$ cat src/rtl/obstacle_spawn_scheduler.sv
// Obstacle spawn scheduler: frame tick, slot allocation at a difficulty-scaled
// interval with an LFSR lane pick, and invulnerability gating of collisions.
module obstacle_spawn_scheduler #(
    parameter int          TICK_DIV     = 833333,
    parameter int          NUM_SLOTS    = 4,
    parameter int          INIT_GAP     = 90,
    parameter int          MIN_GAP      = 30,
    parameter int          GAP_STEP     = 5,
    parameter int          LEVEL_FRAMES = 600,
    parameter int          IFRAMES      = 60,
    parameter logic [15:0] LFSR_SEED    = 16'hACE1
) (
    input  logic                 clk,
    input  logic                 rst,
    input  logic [1:0]           state,
    input  logic                 raw_collision,
    input  logic [NUM_SLOTS-1:0] slot_done,
    output logic                 frame_tick,
    output logic                 spawn,
    output logic [2:0]           spawn_slot,
    output logic [1:0]           spawn_lane,
    output logic [NUM_SLOTS-1:0] slot_active,
    output logic                 collision,
    output logic                 invuln,
    output logic [3:0]           level
);

    localparam int LVL_W = $clog2(LEVEL_FRAMES + 1);

    if (INIT_GAP > 255) begin : g_bad_init_gap
        $error("INIT_GAP must fit in 8 bits");
    end
    if (IFRAMES > 255) begin : g_bad_iframes
        $error("IFRAMES must fit in 8 bits");
    end
    if (NUM_SLOTS < 2 || NUM_SLOTS > 8) begin : g_bad_slots
        $error("NUM_SLOTS must be 2..8");
    end
    if (LFSR_SEED == 16'h0000) begin : g_bad_seed
        $error("LFSR_SEED must be nonzero");
    end

    typedef enum logic [1:0] {
        IDLE = 2'd0,
        RUN  = 2'd1,
        HIT  = 2'd2
    } fsm_t;

    fsm_t                 fsm, fsm_next;
    logic [19:0]          div_cnt;
    logic                 tick_q;
    logic [15:0]          lfsr;
    logic                 raw_q;
    logic [7:0]           gap, gap_next, gap_cnt, iframe_cnt;
    logic [LVL_W-1:0]     lvl_cnt;
    logic [3:0]           level_q;
    logic [NUM_SLOTS-1:0] slots, spawn_mask;
    logic                 playing, active, rise, have_free;
    logic [2:0]           free_idx;

    assign playing     = (state == 2'b01);
    assign active      = playing && (fsm != IDLE);
    assign rise        = raw_collision && !raw_q;
    assign frame_tick  = tick_q;
    assign slot_active = slots;
    assign level       = level_q;
    assign invuln      = (fsm == HIT);

    // Free-running frame divider; tick is registered on the wrap cycle.
    always_ff @(posedge clk) begin
        if (!rst) begin
            div_cnt <= '0;
            tick_q  <= 1'b0;
        end else if (div_cnt == 20'(TICK_DIV - 1)) begin
            div_cnt <= '0;
            tick_q  <= 1'b1;
        end else begin
            div_cnt <= div_cnt + 20'd1;
            tick_q  <= 1'b0;
        end
    end

    // 16-bit Fibonacci LFSR (taps 16,14,13,11) and collision edge register.
    always_ff @(posedge clk) begin
        if (!rst) begin
            lfsr  <= LFSR_SEED;
            raw_q <= 1'b0;
        end else begin
            lfsr  <= {lfsr[14:0], lfsr[15] ^ lfsr[13] ^ lfsr[12] ^ lfsr[10]};
            raw_q <= raw_collision;
        end
    end

    // Lowest free slot in the registered occupancy mask.
    always_comb begin
        have_free = 1'b0;
        free_idx  = '0;
        for (int unsigned i = 0; i < NUM_SLOTS; i++) begin
            if (!slots[i] && !have_free) begin
                have_free = 1'b1;
                free_idx  = 3'(i);
            end
        end
    end

    // Next spawn gap after a level-up, floored at MIN_GAP without underflow.
    always_comb begin
        if (int'(gap) >= MIN_GAP + GAP_STEP) gap_next = gap - 8'(GAP_STEP);
        else                                 gap_next = 8'(MIN_GAP);
    end

    // FSM state register.
    always_ff @(posedge clk) begin
        if (!rst) fsm <= IDLE;
        else      fsm <= fsm_next;
    end

    // Next-state logic plus the combinational spawn and collision strobes.
    always_comb begin
        fsm_next   = fsm;
        collision  = 1'b0;
        spawn      = 1'b0;
        spawn_slot = '0;
        spawn_lane = '0;
        spawn_mask = '0;
        case (fsm)
            IDLE: if (playing) fsm_next = RUN;
            RUN: begin
                if (rise) begin
                    fsm_next  = HIT;
                    collision = 1'b1;
                end
            end
            HIT: if (tick_q && iframe_cnt <= 8'd1) fsm_next = RUN;
            default: fsm_next = IDLE;
        endcase
        if (!playing) begin
            fsm_next  = IDLE;
            collision = 1'b0;
        end
        if (active && gap_cnt == 8'd0 && have_free) begin
            spawn      = 1'b1;
            spawn_slot = free_idx;
            spawn_lane = lfsr[1:0];
        end
        for (int unsigned i = 0; i < NUM_SLOTS; i++) begin
            spawn_mask[i] = spawn && (free_idx == 3'(i));
        end
    end

    // Game datapath: slots, spawn gap, difficulty and iframes; held cleared
    // whenever the scheduler is not engaged in PLAYING.
    always_ff @(posedge clk) begin
        if (!rst || !active) begin
            slots      <= '0;
            gap        <= 8'(INIT_GAP);
            gap_cnt    <= 8'(INIT_GAP);
            lvl_cnt    <= '0;
            level_q    <= '0;
            iframe_cnt <= '0;
        end else begin
            slots <= (slots & ~slot_done) | spawn_mask;
            if (spawn)                            gap_cnt <= gap;
            else if (tick_q && gap_cnt != 8'd0)   gap_cnt <= gap_cnt - 8'd1;
            if (tick_q) begin
                if (lvl_cnt == LVL_W'(LEVEL_FRAMES - 1)) begin
                    lvl_cnt <= '0;
                    gap     <= gap_next;
                    if (level_q != 4'd15) level_q <= level_q + 4'd1;
                end else begin
                    lvl_cnt <= lvl_cnt + 1'b1;
                end
            end
            if (collision)
                iframe_cnt <= 8'(IFRAMES);
            else if (fsm == HIT && tick_q && iframe_cnt != 8'd0)
                iframe_cnt <= iframe_cnt - 8'd1;
        end
    end

endmodule
$ cat config.mk
export PLATFORM = asap7
export DESIGN_NAME = obstacle_spawn_scheduler
export DESIGN_NICKNAME = d
export VERILOG_FILES = /design/src/rtl/obstacle_spawn_scheduler.sv
export SDC_FILE = /design/constraint.sdc
export NUM_CORES = 1
export LEC_CHECK = 0
export BUFFER_PORTS_ARGS = -buffer_cell BUFx2_ASAP7_75t_R
export CAP_MARGIN = 20
export CORE_MARGIN = 3
export CORE_UTILIZATION = 35
export CORNER = BC
export DETAILED_ROUTE_END_ITERATION = 8
export GPL_TIMING_DRIVEN = 1
export PLACE_DENSITY_LB_ADDON = 0.1
export SLEW_MARGIN = 10
export SYNTH_ARGS = -nofsm -noshare
export SYNTH_HDL_FRONTEND = slang
export SYNTH_SLANG_ARGS = --single-unit
$ cat constraint.sdc
# times in ps, capacitances in fF
create_clock -name clk -period 590 [get_ports clk]
set_input_delay 59 -clock clk [delete_from_list [all_inputs] [get_ports clk]]
set_output_delay 59 -clock clk [all_outputs]
set_load 5 [all_outputs]
# == After elaboration in Yosys (flattened, before gate mapping) ==
# Cells that the tools add are included.
# totals
regBits,82
in_bits,9
out_inout_bits,17
elab_cells,99
# op_classes
addsub,6
order_cmp,2
n_eq_ne,11
muxes,23
bitwise,7
reduce_logical,38
# ops
operator,n
two-way mux 8 bit,3
adder 20 x 1 -> 20 bit (second input constant),1
== test 20 bit (second input constant),1
nonzero test 8 bit,2
subtractor 8 x 1 -> 8 bit (second input constant),2
logical AND 1 bit,15
two-way mux 6 bit,2
adder 10 x 1 -> 10 bit (second input constant),1
== test 10 bit (second input constant),1
two-way mux 1 bit,10
two-way mux 10 bit,1
two-way mux 3 bit,3
>= comparator 8 x 6 -> 1 bit (second input constant),1
less-or-equal comparator 8 x 1 -> 1 bit (second input constant),1
logical NOT 1 bit,8
logical NOT 8 bit,1
subtractor 8 x 3 -> 8 bit (second input constant),1
== test 3 x 2 -> 1 bit (second input constant),2
two-way mux 2 bit,3
case mux 2 bit (3 select lines),1
AND reduction 2 bit,3
nonzero test 2 bit,3
adder 4 x 1 -> 4 bit (second input constant),1
AND 4 bit,1
15 further kinds,19

# == Longest topological paths before layout ==
# Gate-level depths: netlist of run 1.
# logic_depth
depth_word,13
depth_mapped,6

# == Worst setup path before layout of run 1 ==
# No wires, ideal clock.
# synth_timing
path_type,register -> output
start,register gap_cnt[0]
end,output port spawn_slot[1]
t_arrival_ps,174.6
t_required_ps,531.0
slack_ps,356.4
stages_incl_launch_ff,5
cell_sequence,DFFHQNx1 AND5x1 AND5x1 AND3x1 OA21x2
# synth_via
elab_chain_cells,4
# synth_rtl
item,line_no,text
start: declaration,54,"logic [7:0] gap, gap_next, gap_cnt, iframe_cnt;"
start signal: assignment,157,gap_cnt <= 8'(INIT_GAP);
start signal: assignment,163,if (spawn) gap_cnt <= gap;
start signal: assignment,164,else if (tick_q && gap_cnt != 8'd0) gap_cnt <= gap_cnt - 8'd1;
logical NOT 8 bit,141,if (active && gap_cnt == 8'd0 && have_free) begin
logical AND 1 bit (2 in a row),141,
two-way mux 3 bit,141,
end: declaration,20,"output logic [2:0] spawn_slot,"
# Every way passes these cells.

# == Worst setup path after layout of run 1 ==
# Same ends and word-level chain as after synthesis.

==> results of run 1 <==
==> stage by stage <==
| step | setup slack (ps) | hold WS [ps] | total power (W) | cell area (um2) |
|---|---|---|---|---|
| finish | 281 | 25.2 | 0.000410 | 59.0 |
| global route | 271 | 21.8 | 0.000420 | 59.0 |
| CTS | 279 | 22.8 | 0.000413 | 59.0 |
| detailed placement | 336 | 31.0 | 0.000236 | 56.4 |
| global placement | 337 | 31.1 | 0.000236 | 56.4 |
| floorplan | 356 | 30.4 | 0.000233 | 53.1 |
==> worst max-delay path: stages (launching register included) <==
cell and delay, ps:
DFFHQNx1 52, AND5x1 44, AND5x1 42, AND3x1 25, OA21x2 17, BUFx2 19
==> final timing paths <==
path                 startpoint       endpoint  slack, ps  cells past startpoint
hold / removal    raw_collision          raw_q         25                      2
setup reg to reg     frame_tick     lvl_cnt[9]        344                      5
hold reg to reg         lfsr[4]        lfsr[5]         30                      1
setup / recovery     gap_cnt[0]  spawn_slot[1]        281                      5
==> layer usage <==
metal | global-route usage, % | vias to the layer above | part of all wire [%]
M4 | 1.27 | 28 | 6.0
M3 | 6.08 | 106 | 44
M7 | 0 | - | 0
M2 | 7.82 | 1823 | 45
M5 | 1.61 | 0 | 4.1
M6 | 0 | 0 | 0
M1 | - | 1397 | -
==> placed cells by master, fill, tap and decap left out, types with 4 or more instances in the layout <==
master	netlist	final
AND2x2	19	19
AND3x1	38	38
AND4x1	12	12
AND5x1	4	4
AO21x1	19	19
AOI21x1	10	10
BUFx2	13	24
BUFx4	0	9
DFFHQNx1	82	82
INVx1	29	29
NAND2x1	35	35
NOR2x1	19	19
OA211x2	10	10
OA21x2	14	14
OAI21x1	15	15
OR2x2	8	8
OR3x1	20	20
OR4x1	9	9
OR5x1	6	6
XNOR2x2	8	8
XOR2x2	9	9
==> sequential cells by signal, indices dropped and copies added (netlist names) <==
register / cells
frame_tick: 1
gap: 8
raw_q: 1
level: 4
fsm: 2
gap_cnt: 8
slot_active: 4
lvl_cnt: 10
lfsr: 16
div_cnt: 20
iframe_cnt: 8
==> power breakdown <==
part	switching, W	total (W)	internal [W]
combinational	0.00000609	0.0000121	0.00000598
clock	0.0000842	0.000183	0.0000983
sequential	0.00000317	0.000215	0.000212
==> logic make-up after synthesis <==
family          Yosys count
other cells               1
buf+inv                  43
flops                    82
simple gates            174
compound gates           73
xor+xnor                 18
==> area by class of cell <==
class,count,share of cell area (%)
multi-input cells,265,45.5
flip-flops and latches,82,40.5
well taps,88,4.35
clock buffers,12,3.43
repair buffers,24,2.96
inverters,29,2.15
clock inverters,4,1.04
tie cells,1,0.0741
==> metrics.cfg, run 1 <==
[clock_tree]
cts_setup_buffers = 0
insertion_delay_ps = 50
numCtsBuffers = 9
cts.hold.buffers_added = 0
cts-root-buf = BUFx4
postCtsResizedCells = 0
htree_levels = 3
tritoncts = built
clkSlewWorstSetupHoldPaths_ps = 21
clock_path_buffers = 2
clock-sinks = 82

[timing]
rsz0062_at_grt = no
finalSetupViolCount = 0
hold_viol = 0
max_slew_margin_pct = 67.7
max_freq_mhz = 3230
period_needed_ps = 309
tns_ps = 0
worst_slew_pin_slew_ps = 104
layout_worst_path_cycle_share_pct = 52.4
slew_viol_final = 0
skew_ps = 3.77

[yosys]
synth_seq_cells = 82
syn_nets = 400
synth_area_um2 = 53.1
yosysMostFrequentCell = DFFHQNx1
synthAdderAreaFrac_pct = 0
synth_compound_area_share_pct = 15.0
synth-xor-area-share_pct = 5.46
synthSimpleGateAreaFrac_pct = 30.1
synth_cells = 391
yosysUniqueCellTypes = 30
postSynthAreaPerCell_um2 = 0.136
seq_area_frac_synth_pct = 45.0
synth.area.top_cells = DFFHQNx1 45%, AND3x1 6.3%, NAND2x1 5.8%
yosysTopAreaCell = DFFHQNx1
synth_commonest_cells = 82 x DFFHQNx1, 38 x AND3x1, 35 x NAND2x1
yosysWarningCount = 1
async_reset_ff_share_pct = 0
synth_comb_area_leader = simple AND/OR/NAND/NOR gates
ys.flop_type = DFFHQNx1
yosysTopAreaCellShare_pct = 45.0

[global_routing]
grt_overflow = 0
grt_max_degree = 30
grt_pass1_vias = 3159
grt_first_pass_wirelength_mm = 1.52
grt_usage_pct = 3.43

[setup_path]
required_ps = 531
worstSetupEndpointType = primary output
path_class = flop to primary output
cp_max_fo = 7
crit_arrival_ps = 250
crit_path_start_kind = flop

[placed_design]
dp_hpwl_um = 658
portBuffers = 24
dpl.cell_count = 489
place_congestion = 0.508

[detailed_routing]
wl_per_cell_um = 1.83
m4_length_um = 55
avgViaCountPerCell = 6.64
route.detailed.drc = 0
ant_nets = 0
wl_um = 922
first_pass_iters = 2
wl_m2_um = 419
wl_m3_um = 408
vias = 3354
first_iter_violations = 77

[cells_and_area]
multi_input_area_um2 = 26.8
n_antenna_cell = 0
fillers = 724
finalNonFillerCells = 505
seqCellArea_um2 = 23.9
final_core_util_pct = 40.5
drive_gt1_share_pct = 27.1
layout.nets = 421
syn_to_final_growth_pct = 11.1

[pwr]
p_per_area_nw_per_um2 = 6940
vdd_drop_max_v = 0.00161
p_leak_nw = 36.3

[floorplanning]
rows = 44
coreArea_um2 = 146
die-area_um2 = 336
io_pins = 26
initial_utilization_pct = 36.5
die_height_um = 18.3
die_w_um = 18.3

[status]
status = finished, final reports clean

[worst_hold_path]
min_path_type = input port to flop

[run]
max_cap_violations = 0

(Power assumes the default switching activity.)
==> run 2, diff against run 1 <==
==> constraint.sdc (replaced) <==
# times in ps, capacitances in fF
create_clock -name clk -period 285 [get_ports clk]
set_input_delay 28.5 -clock clk [delete_from_list [all_inputs] [get_ports clk]]
set_output_delay 28.5 -clock clk [all_outputs]
set_load 5 [all_outputs]
==> run 2 against run 1 <==
Non-clock buffer count grew 9. Largest cell class unchanged. Largest power group unchanged. Clock-buffer cell count decreased by 1. Critical path depth unchanged. Routed wire length grew 1.4%.
==> metrics.cfg, run 2 (synthesized netlist as in run 1, its figures left out) <==
[status]
status = finished, final reports clean  ; unchanged

[setup_path]
path_class = flop to primary output  ; unchanged
worstSetupEndpointType = primary output  ; unchanged
reg2reg_from = div_cnt[0]  ; was frame_tick
cp_max_fo = 7  ; unchanged
crit_path_start_kind = flop  ; unchanged
cp_cell_sequence = AND5x2 -> AND5x1 -> AND3x1 -> OA21x2 -> BUFx2  ; was AND5x1 -> AND5x1 -> AND3x1 -> OA21x2 -> BUFx2
required_ps = 257  ; was 531 ps
slowest_delay_ps = 50  ; was 52 ps
crit_start = gap_cnt[2]  ; was gap_cnt[0]
crit_arrival_ps = 241  ; was 250 ps
slowest_stage = DFFHQNx1  ; unchanged

[detailed_routing]
wl_um = 935  ; was 922 um
ant_nets = 0  ; unchanged
vias = 3368  ; was 3,354
first_pass_iters = 4  ; was 2
avgViaCountPerCell = 6.55  ; was 6.64
first_iter_violations = 71  ; was 77
wl_per_cell_um = 1.82  ; was 1.83 um
route.detailed.drc = 0  ; unchanged

[clock_tree]
cts-root-buf = BUFx4  ; unchanged
clock-sinks = 82  ; unchanged
tritoncts = built  ; unchanged
clkSlewWorstSetupHoldPaths_ps = 21  ; about the same
insertion_delay_ps = 49  ; was 50 ps
clock_path_buffers = 2  ; unchanged
htree_levels = 3  ; unchanged
numCtsBuffers = 9  ; unchanged

[timing]
max_slew_margin_pct = 68.5  ; was 67.7%
max_freq_mhz = 3710
period_needed_ps = 270
worst_slew_pin_slew_ps = 101  ; was 104 ps
layout_worst_path_cycle_share_pct = 94.6
rsz0062_at_grt = no  ; unchanged
hold_viol = 0  ; unchanged
hold_slack_ps = 5.61  ; was 25.2 ps
skew_ps = 3.39  ; was 3.77 ps
finalSetupViolCount = 0  ; unchanged
slew_viol_final = 0  ; unchanged
tns_ps = 0  ; unchanged

[floorplanning]
die_height_um = 18.3  ; unchanged
coreArea_um2 = 146  ; unchanged
die-area_um2 = 336  ; unchanged
rows = 44  ; unchanged
io_pins = 26  ; unchanged
initial_utilization_pct = 36.5  ; unchanged
die_w_um = 18.3  ; unchanged

[global_routing]
grt_first_pass_wirelength_mm = 1.52  ; about the same
grt_max_degree = 30  ; unchanged
grt_overflow = 0  ; unchanged
grt_pass1_vias = 3234  ; was 3,159
grt_usage_pct = 3.42  ; was 3.43%

[worst_hold_path]
worstHoldStart = raw_collision  ; unchanged
min_path_type = input port to flop  ; unchanged

[placed_design]
place_congestion = 0.502  ; was 0.508
portBuffers = 24  ; unchanged
dp_hpwl_um = 665  ; was 658 um
dpl.cell_count = 493  ; was 489

[run]
max_cap_violations = 0  ; unchanged

[cells_and_area]
layout_common_cells = 81 x DFFHQNx1, 38 x AND3x1, 35 x NAND2x1, 29 x INVx1, 28 x BUFx2  ; was 82 x DFFHQNx1, 38 x AND3x1, 35 x NAND2x1, 29 x INVx1, 24 x BUFx2
finalNonFillerCells = 514  ; was 505
syn_to_final_growth_pct = 12.2  ; was 11.1%
layout.cells.most_common = DFFHQNx1  ; unchanged
n_antenna_cell = 0  ; unchanged
reg.largest.list = div_cnt: 20 flops, lfsr: 16 flops, lvl_cnt: 10 flops  ; unchanged
drive_gt1_share_pct = 29.1  ; was 27.1%
largest_reg_flops = 20  ; unchanged
layout.nets = 430  ; was 421
final_core_util_pct = 40.9  ; was 40.5%
top_register = div_cnt  ; unchanged

[pwr]
fin_total_pwr_w = 0.000804  ; was 0.000410 W
vdd_drop_max_v = 0.00309  ; was 0.00161 V
p_per_area_nw_per_um2 = 13500  ; was 6940 nW/um2
p_leak_nw = 36.8  ; was 36.3 nW

run 2: changes by cell type in the layout (fill, tap and decap cells not counted), sizes merged:
cell and change:
BUF +8, INV +1
run 2: path summary, 6_finish.rpt:
check,to,slack [ps],depth (start not counted)
worst max-delay path,spawn_slot[1],15,5
worst min-delay path,raw_q,6,3
worst max register to register,div_cnt[14],49,5
worst min register to register,lfsr[15],30,1
run 2: timing repair:
item                                    4_1_cts  5_1_grt
resized for setup                             0        2
endpoints found under the setup margin        0        1
setup buffers                                 0        1
hold endpoints to repair                     11        0
hold buffers                                  4        0
run 2: critical path, delay by kind of cell (launching register included):
kind,cells,cell delay [ps]
and+or+nand+nor,3,104
DFF,1,50
buffers and inverters,1,19
AOI/OAI and AO/OA,1,17
run 2: metal layers:
metal	up-vias	wire, um	GRT usage [%]
M1	1415	-	-
M2	1823	423	7.65
M3	101	426	6.28
M4	29	48	1.19
M5	0	36	1.59
M6	0	0	0
M7	-	0	0
run 2: final cells by class:
type	count	area, um2
Multi-Input combinational cell	265	27.0
Fill cell	716	86.0
Clock buffer	11	1.59
Tie cell	1	0.0437
Clock inverter	5	0.700
Timing Repair Buffer	33	2.48
Inverter	29	1.27
Sequential cell	82	23.9
Tap cell	88	2.57
run 2: per-stage QoR:
stage | instance area (um2) | setup WS, ps
after floorplan | 53.1 | 57.3
after global placement | 56.7 | 49.1
after detailed placement | 56.7 | 46.7
after CTS | 59.3 | 3.73
after global routing | 59.6 | 3.97
final | 59.6 | 15.4
run 2: power breakdown:
part           switching (W)  internal (W)  leakage [nW]
combinational      0.0000132     0.0000135          22.0
clock               0.000173      0.000160          1.76
sequential        0.00000643      0.000438          13.0
total               0.000193      0.000611          36.8
